### src/rtl/sub_serial_pkg.sv
// Shared definitions for the serial subtractor: default sizes, status-bus
// flag positions and the controller state encoding.
package sub_serial_pkg;

    localparam int unsigned WIDTH_DEF = 32;
    localparam int unsigned DIGIT_DEF = 4;

    localparam int unsigned FLAG_OF = 3;
    localparam int unsigned FLAG_CF = 2;
    localparam int unsigned FLAG_SF = 1;
    localparam int unsigned FLAG_ZF = 0;

    typedef enum logic {
        IDLE = 1'b0,
        RUN  = 1'b1
    } state_t;

endpackage

### src/rtl/sub_digit.sv
// One DIGIT-bit slice of the borrow chain: d = x - y - bin, bout = borrow out.
module sub_digit #(
    parameter int unsigned DIGIT = 4
) (
    input  logic [DIGIT-1:0] x,
    input  logic [DIGIT-1:0] y,
    input  logic             bin,
    output logic [DIGIT-1:0] d,
    output logic             bout
);

    logic [DIGIT:0] diff;

    // The extra top bit goes to 1 exactly when the slice borrows.
    assign diff = {1'b0, x} - {1'b0, y} - (DIGIT+1)'(bin);
    assign d    = diff[DIGIT-1:0];
    assign bout = diff[DIGIT];

endmodule

### src/rtl/sub_serial.sv
// Multi-cycle subtractor c = a - b, one DIGIT-bit slice per clock, LSB first,
// with start/busy/done handshake and OF/CF/SF/ZF flags.
module sub_serial
    import sub_serial_pkg::*;
#(
    parameter int unsigned WIDTH = WIDTH_DEF,
    parameter int unsigned DIGIT = DIGIT_DEF
) (
    input  logic             clk,
    input  logic             rst_n,
    input  logic             start,
    input  logic [WIDTH-1:0] a,
    input  logic [WIDTH-1:0] b,
    output logic             busy,
    output logic             done,
    output logic [WIDTH-1:0] c,
    output logic             OF,
    output logic             CF,
    output logic             SF,
    output logic             ZF
);

    localparam int unsigned NDIG = WIDTH / DIGIT;
    localparam int unsigned CW   = (NDIG > 1) ? $clog2(NDIG) : 1;
    localparam logic [CW-1:0] LAST = CW'(NDIG - 1);

    state_t           state;
    logic [CW-1:0]    cnt;
    logic [WIDTH-1:0] a_q;
    logic [WIDTH-1:0] b_q;
    logic             a_msb;
    logic             b_msb;
    logic             borrow;
    logic             nz;
    logic [WIDTH-1:0] res;
    logic [3:0]       flags;

    logic [DIGIT-1:0] d;
    logic             bout;
    logic [WIDTH-1:0] res_next;

    // Operands shift right each cycle so the active digit is always the low slice.
    sub_digit #(.DIGIT(DIGIT)) u_digit (
        .x    (a_q[DIGIT-1:0]),
        .y    (b_q[DIGIT-1:0]),
        .bin  (borrow),
        .d    (d),
        .bout (bout)
    );

    assign res_next = {d, res[WIDTH-1:DIGIT]};

    always_ff @(posedge clk or negedge rst_n) begin
        if (!rst_n) begin
            state  <= IDLE;
            cnt    <= '0;
            a_q    <= '0;
            b_q    <= '0;
            a_msb  <= 1'b0;
            b_msb  <= 1'b0;
            borrow <= 1'b0;
            nz     <= 1'b0;
            res    <= '0;
            busy   <= 1'b0;
            done   <= 1'b0;
            c      <= '0;
            flags  <= '0;
        end else begin
            done <= 1'b0;
            case (state)
                IDLE: begin
                    if (start) begin
                        state  <= RUN;
                        busy   <= 1'b1;
                        a_q    <= a;
                        b_q    <= b;
                        a_msb  <= a[WIDTH-1];
                        b_msb  <= b[WIDTH-1];
                        borrow <= 1'b0;
                        cnt    <= '0;
                        nz     <= 1'b0;
                    end
                end
                RUN: begin
                    a_q    <= a_q >> DIGIT;
                    b_q    <= b_q >> DIGIT;
                    borrow <= bout;
                    nz     <= nz | (|d);
                    res    <= res_next;
                    cnt    <= cnt + CW'(1);
                    if (cnt == LAST) begin
                        state          <= IDLE;
                        busy           <= 1'b0;
                        done           <= 1'b1;
                        c              <= res_next;
                        flags[FLAG_CF] <= bout;
                        flags[FLAG_SF] <= d[DIGIT-1];
                        flags[FLAG_ZF] <= ~(nz | (|d));
                        flags[FLAG_OF] <= (a_msb != b_msb) && (d[DIGIT-1] != a_msb);
                    end
                end
                default: state <= IDLE;
            endcase
        end
    end

    assign OF = flags[FLAG_OF];
    assign CF = flags[FLAG_CF];
    assign SF = flags[FLAG_SF];
    assign ZF = flags[FLAG_ZF];

endmodule

### config.mk
export PLATFORM = ihp-sg13g2
export DESIGN_NAME = sub_serial
export DESIGN_NICKNAME = d
export VERILOG_FILES = /design/src/rtl/sub_serial_pkg.sv /design/src/rtl/sub_digit.sv /design/src/rtl/sub_serial.sv
export SDC_FILE = /design/constraint.sdc
export NUM_CORES = 1
export LEC_CHECK = 0
export CORE_MARGIN = 30
export CORE_UTILIZATION = 47
export CTS_CLUSTER_DIAMETER = 100
export DETAILED_ROUTE_END_ITERATION = 8
export DONT_BUFFER_PORTS = 1
export HOLD_SLACK_MARGIN = 0.12
export PLACE_DENSITY = 0.67
export SYNTH_ARGS = -nofsm -noshare
export SYNTH_HDL_FRONTEND = slang
export SYNTH_SLANG_ARGS = --single-unit
### constraint.sdc
create_clock -name clk -period 1.6 [get_ports clk]
set_input_delay 0.32 -clock clk [delete_from_list [all_inputs] [get_ports clk]]
set_output_delay 0.32 -clock clk [all_outputs]
set_load 0.02 [all_outputs]
==> impl_results.md, run 1 <==
- Sw power: slightly above 3 mW
- R2R depth: 6
- # clock sinks: between 100 and 150
- Slew Viols, Final: 0
- Crit share post-route: 0.8121
- Mean area per synthesized cell: 19.58 µm²
- Switch share: 0.2218
- Post-Layout Cell Count: around 640
- Most frequent cells in the layout: 137 x dfrbpq_1, 77 x nand2_1, 69 x a21oi_1
- Sequential power share: 0.544
- Nets@finish: between 700 and 800
- Initial Util: 0.4778
- Post-synth cell types: 26
- CP Launch Type: register
- Clock Latency Late Sink: around 370 ps
- Rows: 40
- Synthesized cell area: about 0.011 mm²
- Max Clock Freq: about 770 MHz
- Post-route cell area: 0.01289 mm²
- Crit. End Element: register
- Register area share after synthesis: 0.6067
- Max-fanout violation count: 2
- Yosys Warn Count: 1
- Drt first pass iters: 5
- Hold_buf cts: 17
- Total grt overflow: 0
- DIE WIDTH: 213.4 µm
- CTS Buffer Depth: 3
- Antenna diode count: 0
- First-pass GRT wire length: between 30000 and 40000 µm
- Slew HR: 0.7220
- Failing checks: max-fanout violations
- Cell Pwr Density: between 1000 and 1500 mW/mm²
- VDD IR max: between 20 and 25 mV
- R2R Path Start: a_q[0]
- Die Area: about 0.046 mm²
- R2R Setup Slk: about 300 ps
- Fillers: about 1200
- Int Pwr: about 11 mW
- Clock network power share: 0.302
- H-tree depth: 5
- Worst EP required: roughly 1800 ps
- Detailed-route via count: between 4000 and 5000
- Reg-to-reg endpoint: flags[3]
- Vias per inst: about 6.3
- Core ar.: roughly 0.023 mm²
- Syn_nets: 632
- I/O pins: approximately 110
- Leading cell type in the layout, fill and taps excluded: dfrbpq_1
- Die height: roughly 210 µm
- Seq cells post-synth: about 140
- DP HPWL: ~14000 µm
- Max Cap Violations: 0
- Number of buffers created by CTS: slightly below 50
- Area delta synth->final: 16.57%
- Number of port buffers: 0
- Share of cells above drive strength 1: 0.07919
- Post-route setup TNS: 0 ps
- Status: complete, but fails checks
- Post-place instance area: around 0.011 mm²
- # Taps: 0
- Routed WL: ~20000 µm
- Final ANT Viol Nets: 0
- Worst Skew: around 11 ps
- Crit path kind: reg -> reg
- Largest net degree at the start of global routing: ~140
- Worst-Margin Slew: around 700 ps
- CTS clk-pin slew, worst paths: roughly 30 ps
- Post-CTS Setup Bufs: 0
- Final hold vios: 0
- LEAKAGE: ~740 nW
- Worst min path class: in -> async
- Setup Viol. Count Final: 0
- Clk root buf: buf_8
- Comb power frac: 0.154
- Syn Inst Count: roughly 570
- Avg WL per Cell: approximately 31 µm
- Unrepaired setup endpoints after global routing: no
- DR iter-0 viols: 204
- Largest fanout on the critical path: 5
- # DRC: 0
- Vias in the first global route: ~4200
- Arr. time, crit path: 1540 ps
- Initial antenna violation count: 0
- Placed insts: 567
- Post-layout min period: 1299 ps
- RePlAce Congestion: 0.5349
- Total global routing track utilization: 0.05952
- Post_cts resized: 0
- CTS tree: built
-- kinds of logic after synthesis --
group	count (synthesis)	share of synthesized area
simple gates	169	0.1278
compound gates	141	0.1169
flops	137	0.6067
mux	66	0.1083
buf+inv	47	0.03379
xor+xnor	5	0.006561
-- metrics by stage --
stage	utilization	power (mW)	worst slack [ps]	hold slack (ps)
final	0.5570	13.88	300.6	76.24
after global routing	0.5570	14.52	225.0	124.5
after CTS	0.5556	13.98	322.6	120.9
after detailed placement	0.4765	9.731	328.1	279.5
after global placement	0.4765	9.628	390.1	275.4
after floorplan	-	9.133	470.4	267.8
-- sequential cells by signal, indices dropped and copies added (netlist names) --
name,cells
a_msb,1
a_q,32
b_msb,1
b_q,32
borrow,1
busy,1
c,31
cnt,3
done,1
flags,4
nz,1
res,28
state,1
-- worst max-delay path: stages (launching register included) --
cell and delay, ps:
dfrbpq_1 200, nor2b_2 120, nor4_2 280, mux2_1 230, nor4_1 150, a22oi_1 100
o21ai_1 80
-- per-layer routing --
layer   track usage  vias up  routed length, µm
Metal5            0        -                  2
Metal4            0        2                111
Metal3      0.09729       28               9139
Metal2       0.1457     1813              10460
Metal1            -     2188                  -
-- power groups by stage --
stage / Sequential, mW / Clock [mW] / Combinational [mW]
final: 7.55 / 4.19 / 2.14
after global routing: 7.72 / 4.42 / 2.38
after floorplan: 7.30 / 0 / 1.84
after global placement: 7.61 / 0 / 2.02
after CTS: 7.62 / 4.24 / 2.13
after detailed placement: 7.64 / 0 / 2.09
-- area by class of cell --
| type | instances | area [µm²] | area share |
|---|---|---|---|
| clock buffers | 49 | 1504 | 0.1166 |
| clock inverters | 9 | 48.99 | 0.003799 |
| inverters | 7 | 38.10 | 0.002955 |
| multi-input cells | 381 | 3977 | 0.3084 |
| flip-flops and latches | 137 | 6711 | 0.5205 |
| repair buffers | 61 | 615.1 | 0.04770 |
-- how the worst max path moves through the flow --
stage | startpoint | to | slack (ps) | cells after the start
detailed placement | a_q[0] | flags[3] | 330 | 6
finish | a_q[0] | flags[3] | 300 | 6
CTS | a_q[0] | flags[3] | 320 | 6
floorplan | a_q[0] | flags[3] | 470 | 6
global placement | a_q[0] | flags[3] | 390 | 6
global route | borrow | flags[3] | 220 | 6
-- synthesized netlist by cell type --
library cell / count / area, µm²
and2_1: 57 / 517.1
o21ai_1: 68 / 616.9
nand3_1: 4 / 36.29
nand2b_1: 6 / 54.43
buf_8: 1 / 23.59
nor2_1: 8 / 58.06
and3_1: 1 / 12.70
nor2b_1: 7 / 63.50
nor4_2: 1 / 21.77
nand4_1: 2 / 21.77
nor4_1: 2 / 21.77
a21o_1: 2 / 25.40
buf_1: 35 / 254.0
nor2b_2: 1 / 12.70
mux2_1: 66 / 1198
a22oi_1: 1 / 10.85
nand2_1: 77 / 558.8
or3_1: 2 / 25.40
inv_1: 7 / 38.10
nor3_1: 1 / 9.072
a21oi_1: 69 / 626.0
a221oi_1: 1 / 14.52
xnor2_1: 3 / 43.55
xor2_1: 2 / 29.03
buf_4: 4 / 58.06
dfrbpq_1: 137 / 6711
(Power assumes the default switching activity.)
==> run 2, diff against run 1 <==
Clock period 1.6 ns to 1.2 ns, I/O delays scaled along.
==> impl_results.md, run 2 (synthesized netlist as in run 1, its figures left out) <==
- Status: complete, but fails checks (unchanged)
- Failing checks: negative hold slack, max-fanout violations (was max-fanout violations)
- Setup Viol. Count Final: 0 (unchanged)
- Metal4 Track Usage GR: 0.003275 (was 0)
- Leading cell type in the layout, fill and taps excluded: dfrbpq_1 (unchanged)
- RePlAce Congestion: 0.5355 (was 0.5349)
- Post-layout min period: 1132 ps (was 1299 ps)
- CTS clk-pin slew, worst paths: 30 ps (about the same)
- Antenna diode count: 0 (unchanged)
- First-pass GRT wire length: 34540 µm (was 30660 µm)
- DR iter-0 viols: 293 (was 204)
- I/O pins: 105 (unchanged)
- Max-fanout violation count: 1 (was 2)
- Area delta synth->final: 31.75% (was 16.57%)
- DIE WIDTH: 213.4 µm (unchanged)
- CTS tree: built (unchanged)
- Detailed-route via count: 4624 (was 4031)
- # Taps: 0 (unchanged)
- H-tree depth: 5 (unchanged)
- CP Launch Type: register (unchanged)
- Worst EP required: 1440 ps (was 1840 ps)
- Clock Latency Late Sink: 370 ps (about the same)
- Hold_buf cts: 111 (was 17)
- Worst Skew: 15.92 ps (was 11.16 ps)
- DP HPWL: 14360 µm (was 14080 µm)
- Post-route setup TNS: 0 ps (unchanged)
- Max Cap Violations: 0 (unchanged)
- Most frequent cells in the layout: 131 x dfrbpq_1, 111 x dlygate4sd3_1, 77 x nand2_1 (was 137 x dfrbpq_1, 77 x nand2_1, 69 x a21oi_1)
- Die Area: 0.04555 mm² (unchanged)
- Number of buffers created by CTS: 49 (unchanged)
- Final ANT Viol Nets: 0 (unchanged)
- Design Power: 18.90 mW (was 13.88 mW)
- Die height: 213.4 µm (unchanged)
- # DRC: 0 (unchanged)
- Core ar.: 0.02315 mm² (unchanged)
- Core Util, Final: 0.6295 (was 0.5570)
- Crit share post-route: 0.9432 (was 0.8121)
- Cell Pwr Density: 1297 mW/mm² (was 1076 mW/mm²)
- Nets@finish: 809 (was 704)
- GRT busiest layer: Metal2 (unchanged)
- Crit. End Element: register (unchanged)
- Grt Metal3 use: 0.1022 (was 0.09729)
- Rows: 40 (unchanged)
- Clk root buf: buf_8 (unchanged)
- GR Metal2 Demand/Resource: 0.1697 (was 0.1457)
- LEAKAGE: 682.3 nW (was 742.9 nW)
- Final hold vios: 2 (was 0)
- Drt first pass iters: 6 (was 5)
- Slew Viols, Final: 0 (unchanged)
- # clock sinks: 137 (unchanged)
- Metal3 WL: 9613 µm (was 9139 µm)
- Arr. time, crit path: 1370 ps (was 1540 ps)
- VDD IR max: 13.07 mV (was 21.52 mV)
- Vias per inst: 6.174 (was 6.259)
- Total grt overflow: 0 (unchanged)
- Routed WL: 22690 µm (was 19720 µm)
- Crit path kind: reg -> reg (unchanged)
- Hold Worst Slack: -2.331 ps (was 76.24 ps)
- Regs by FF count: a_q: 32 flops, b_q: 32 flops, c: 31 flops (unchanged)
- Worst-Margin Slew: 220.9 ps (was 697.0 ps)
- Initial antenna violation count: 0 (unchanged)
- Largest net degree at the start of global routing: 138 (was 136)
- Vias in the first global route: 4771 (was 4234)
- Worst min path class: in -> async (unchanged)
- Share of cells above drive strength 1: 0.09746 (was 0.07919)
- CTS Buffer Depth: 3 (unchanged)
- Metal4 wire length: 761 µm (was 111 µm)
- Total global routing track utilization: 0.06693 (was 0.05952)
- Number of port buffers: 0 (unchanged)
- Avg WL per Cell: 30.29 µm (was 30.62 µm)
- Initial Util: 0.4778 (unchanged)
- Largest fanout on the critical path: 4 (was 5)
- Slew HR: 0.9119 (was 0.7220)
- Wl on Metal2: 12310 µm (was 10460 µm)
- Max Clock Freq: 883.5 MHz (was 769.6 MHz)
==> run 2: power breakdown <==
group | internal (mW) | total [mW] | switching [mW]
Combinational | 1.82 | 3.19 | 1.37
Clock | 3.97 | 5.63 | 1.66
Sequential | 8.88 | 10.1 | 1.21
Total | 14.7 | 18.9 | 4.24
==> run 2: critical path, cell delays in order, from the launching register on <==
cell and delay (ps):
dfrbpq_2 190, nor2b_1 90, nor4_2 150, buf_2 140
o21ai_1 100, or3_1 170, buf_1 90, o21ai_1 80
==> run 2: metal layers <==
| layer | share of wire | vias up |
|---|---|---|
| Metal4 | 0.034 | 0 |
| Metal5 | 0 | - |
| Metal1 | - | 2405 |
| Metal3 | 0.42 | 109 |
| Metal2 | 0.54 | 2110 |
==> run 2: cell type report <==
| class | count | area [µm²] |
|---|---|---|
| Clock inverter | 9 | 48.99 |
| Multi-Input combinational cell | 381 | 3988 |
| Sequential cell | 137 | 6722 |
| Clock buffer | 49 | 1504 |
| Fill cell | 1027 | 8577 |
| Inverter | 7 | 38.10 |
| Timing Repair Buffer | 166 | 2273 |
==> run 2: through the flow <==
step / instances / setup WS (ps) / instance area, µm²
floorplan: 565 / 70.35 / 11060
global placement: 574 / 110.1 / 11130
detailed placement: 574 / 38.86 / 11130
CTS: 743 / 10.73 / 14500
global route: 749 / -8.470 / 14580
finish: 749 / 68.13 / 14580
==> run 2: worst paths after layout <==
path | from | endpoint | slack, ps | cells past startpoint
setup / recovery | a_q[0] | flags[1] | 70 | 7
hold / removal | rst_n | a_q[12] | -2 | 0
setup reg to reg | a_q[0] | flags[1] | 70 | 7
hold reg to reg | b_q[15] | b_q[11] | 290 | 2
max in group asynchronous | rst_n | res[22] | 1090 | 0
min in group clk | start | a_q[27] | 120 | 3
==> run 2: what timing repair did <==
action	in CTS	in global routing
hold endpoints to repair	121	30
resized for setup	0	13
setup buffers	0	3
endpoints found under the setup margin	0	20
==> run 3, diff against run 2 <==
Settings changed: ABC_AREA set to 1.
==> impl_results.md, run 3 <==
- Status: complete, but fails checks (unchanged)
- Failing checks: max-fanout violations (was negative hold slack, max-fanout violations)
- DIE WIDTH: 210.7 µm (was 213.4 µm)
- Comb power frac: 0.154 (was 0.169)
- Ordered cell list for the critical path: nand2_2 -> a21oi_2 -> xnor2_1 -> xor2_1 -> nand2_2 -> nor3_2 -> nand2_2 -> nand2_2 -> nand2_2 (was nor2b_1 -> nor4_2 -> buf_2 -> o21ai_1 -> or3_1 -> buf_1 -> o21ai_1)
- Clk root buf: buf_8 (unchanged)
- CTS clk-pin slew, worst paths: 30 ps (about the same)
- Total global routing track utilization: 0.06466 (was 0.06693)
- Rows: 39 (was 40)
- Mean area per synthesized cell: 16.94 µm² (was 19.58 µm²)
- R2R Path Start: b_q[0] (was a_q[0])
- Detailed-route via count: 4481 (was 4624)
- # clock sinks: 137 (unchanged)
- Antenna diode count: 0 (unchanged)
- Slew Viols, Final: 0 (unchanged)
- Regs by FF count: a_q: 32 flops, b_q: 32 flops, c: 31 flops (unchanged)
- Worst min path class: in -> async (unchanged)
- Die height: 210.7 µm (was 213.4 µm)
- Number of buffers created by CTS: 49 (unchanged)
- Unrepaired setup endpoints after global routing: no
- CTS Buffer Depth: 3 (unchanged)
- Setup Viol. Count Final: 0 (unchanged)
- Die Area: 0.04438 mm² (was 0.04555 mm²)
- Clock Latency Late Sink: 370 ps (about the same)
- Cell Pwr Density: 1346 mW/mm² (was 1297 mW/mm²)
- Arr. time, crit path: 1340 ps (was 1370 ps)
- RePlAce Congestion: 0.5430 (was 0.5355)
- VDD IR max: 24.52 mV (was 13.07 mV)
- Routed WL: 21220 µm (was 22690 µm)
- Most frequent cells in the layout: 238 x nand2_1, 136 x dfrbpq_1, 68 x dlygate4sd3_1 (was 131 x dfrbpq_1, 111 x dlygate4sd3_1, 77 x nand2_1)
- Pre-CTS WS: 115.4 ps (was 38.86 ps)
- Grt Metal3 use: 0.1050 (was 0.1022)
- Avg WL per Cell: 27.41 µm (was 30.29 µm)
- Largest fanout on the critical path: 3 (was 4)
- Max Clock Freq: 924.1 MHz (was 883.5 MHz)
- Yosys Warn Count: 1 (unchanged)
- Synthesized cell area: 0.01067 mm² (was 0.01106 mm²)
- Metal4 wire length: 470 µm (was 761 µm)
- Number of port buffers: 0 (unchanged)
- Worst EP required: 1450 ps (was 1440 ps)
- Final hold vios: 0 (was 2)
- Cell repeated most along the worst path: nand2_2 (was o21ai_1)
- Area delta synth->final: 26.46% (was 31.75%)
- Crit share post-route: 0.9018 (was 0.9432)
- Vias per inst: 5.789 (was 6.174)
- Slowest cell on crit path: dfrbpq_1 (was dfrbpq_2)
- LEAKAGE: 656.4 nW (was 682.3 nW)
- DP HPWL: 14260 µm (was 14360 µm)
- H-tree depth: 5 (unchanged)
- Design Power: 18.16 mW (was 18.90 mW)
- GRT busiest layer: Metal2 (unchanged)
- Crit path kind: reg -> reg (unchanged)
- Post-layout min period: 1082 ps (was 1132 ps)
- Worst Skew: 10.81 ps (was 15.92 ps)
- Max incr delay on CP: 200 ps (was 190 ps)
- Crit-path leading delay family: simple AND/OR/NAND/NOR gates (unchanged)
- Syn Inst Count: 630 (was 565)
- WP buf/inv: 0 (was 2)
- Nets@finish: 834 (was 809)
- Register area share after synthesis: 0.6290 (was 0.6067)
- First-pass GRT wire length: 32910 µm (was 34540 µm)
- Core Util, Final: 0.6092 (was 0.6295)
- Post-synth cell types: 21 (was 26)
- Slew HR: 0.8763 (was 0.9119)
- # Taps: 0 (unchanged)
- Largest cells by area after synthesis: dfrbpq_1 63%, nand2_1 16%, o21ai_1 5.4% (was dfrbpq_1 61%, mux2_1 11%, a21oi_1 5.7%)
- CTS tree: built (unchanged)
- Wl on Metal2: 11120 µm (was 12310 µm)
- Largest net degree at the start of global routing: 138 (unchanged)
- Crit. End Element: register (unchanged)
- Setup ws final: 117.8 ps (was 68.13 ps)
- Drt first pass iters: 4 (was 6)
- Int Pwr: 13.90 mW (was 14.66 mW)
- Top cell type's share of synthesized area: 0.6290 (was 0.6067)
- Leading cell type in the layout, fill and taps excluded: nand2_1 (was dfrbpq_1)
- CP Launch Type: register (unchanged)
- Worst-Margin Slew: 310.2 ps (was 220.9 ps)
- Initial antenna violation count: 0 (unchanged)
- Core ar.: 0.02215 mm² (was 0.02315 mm²)
- Commonest cells post-synth: 239 x nand2_1, 137 x dfrbpq_1, 63 x o21ai_1 (was 137 x dfrbpq_1, 77 x nand2_1, 69 x a21oi_1)
- Syn_nets: 697 (was 632)
- Sw power: 4.264 mW (was 4.239 mW)
- Metal3 WL: 9624 µm (was 9613 µm)
- Sequential power share: 0.538 (was 0.534)
- I/O pins: 105 (unchanged)
- Max-fanout violation count: 2 (was 1)
- Hold Worst Slack: 20.59 ps (was -2.331 ps)
- Fillers: 1072 (was 1027)
- Yosys top cell by area: dfrbpq_1 (unchanged)
- Share of cells above drive strength 1: 0.1034 (was 0.09746)
- DR iter-0 viols: 258 (was 293)
- Most frequent cell after synthesis: nand2_1 (was dfrbpq_1)
- Top_reg_cell synth: dfrbpq_1 (unchanged)
- Switch share: 0.2348 (was 0.2243)
- Final ANT Viol Nets: 0 (unchanged)
- Post-route setup TNS: 0 ps (unchanged)
- Clock network power share: 0.308 (was 0.298)
- Critical path startpoint: b_q[0] (was a_q[0])
- Seq cells post-synth: 137 (unchanged)
- Vias in the first global route: 4721 (was 4771)
- Max Cap Violations: 0 (unchanged)
- Total grt overflow: 0 (unchanged)
- # DRC: 0 (unchanged)
- Initial Util: 0.4818 (was 0.4778)
- Metal4 Track Usage GR: 0.0008796 (was 0.003275)
- GR Metal2 Demand/Resource: 0.1584 (was 0.1697)
[run 3: cell types whose count changed after synthesis, moves of 10 or more]
| cell | before | now |
|---|---|---|
| a21oi_1 | 69 | 8 |
| and2_1 | 57 | 0 |
| buf_1 | 35 | 23 |
| buf_2 | 0 | 10 |
| inv_1 | 7 | 45 |
| mux2_1 | 66 | 5 |
| nand2_1 | 77 | 239 |
| nand3_1 | 4 | 61 |
[run 3: area by class of cell]
| type | count | area [µm²] | share of cell area |
|---|---|---|---|
| Sequential cell | 137 | 6713 | 0.4975 |
| Clock buffer | 49 | 1504 | 0.1115 |
| Multi-Input combinational cell | 412 | 3398 | 0.2518 |
| Clock inverter | 9 | 48.99 | 0.003630 |
| Inverter | 45 | 244.9 | 0.01815 |
| Timing Repair Buffer | 122 | 1584 | 0.1174 |
[run 3: kinds of logic (layout without fill, tap and decap cells)]
group / after synthesis / in the layout / share of synthesized area
AO/OA/AOI/OAI: 75 / 75 / 0.06564
AND/OR/NAND/NOR: 327 / 327 / 0.2372
buffers and inverters: 81 / 225 / 0.05288
XOR/XNOR: 5 / 5 / 0.006802
flip-flops: 137 / 137 / 0.6290
multiplexers: 5 / 5 / 0.008502
[run 3: path summary, 6_finish.rpt]
| check | endpoint | cells after the start | slack [ps] |
|---|---|---|---|
| setup / recovery | nz | 9 | 120 |
| hold / removal | a_q[12] | 0 | 20 |
| setup reg to reg | nz | 9 | 120 |
| hold reg to reg | res[23] | 2 | 290 |
| max in group asynchronous | a_q[15] | 1 | 540 |
| min in group clk | nz | 4 | 140 |
[run 3: power by group through the flow]
stage	clock network (mW)	registers (mW)	logic, mW
after detailed placement	0	9.86	2.63
after CTS	5.64	9.82	2.78
final	5.59	9.77	2.80
after global routing	5.86	9.96	3.20
after floorplan	0	9.51	2.07
after global placement	0	9.82	2.52
[run 3: layer usage]
metal,share of wire,up-vias
Metal1,-,2396
Metal2,0.52,2017
Metal3,0.45,68
Metal4,0.022,0
Metal5,0,-
[run 3: through the flow]
step | cell area, µm² | cells
3_3_place_gp | 10820 | 647
4_1_cts | 13440 | 771
5_1_grt | 13490 | 774
3_5_place_dp | 10820 | 648
2_1_floorplan | 10670 | 630
6_report | 13490 | 774
[run 3: worst register-to-register path, stage delays in order, from the launching register on]
cell and delay [ps]:
dfrbpq_1 200, nand2_2 70, a21oi_2 90, xnor2_1 110, xor2_1 180, nand2_2 70, nor3_2 80, nand2_2 80
nand2_2 40, nand2_2 40
[run 3: repair_timing]
item | CTS | global route
hold buffers | 65 | 3
endpoints found under the setup margin | 0 | 1
resized for setup | 0 | 2
setup buffers | 0 | 0
endpoints found under the hold margin | 154 | 11
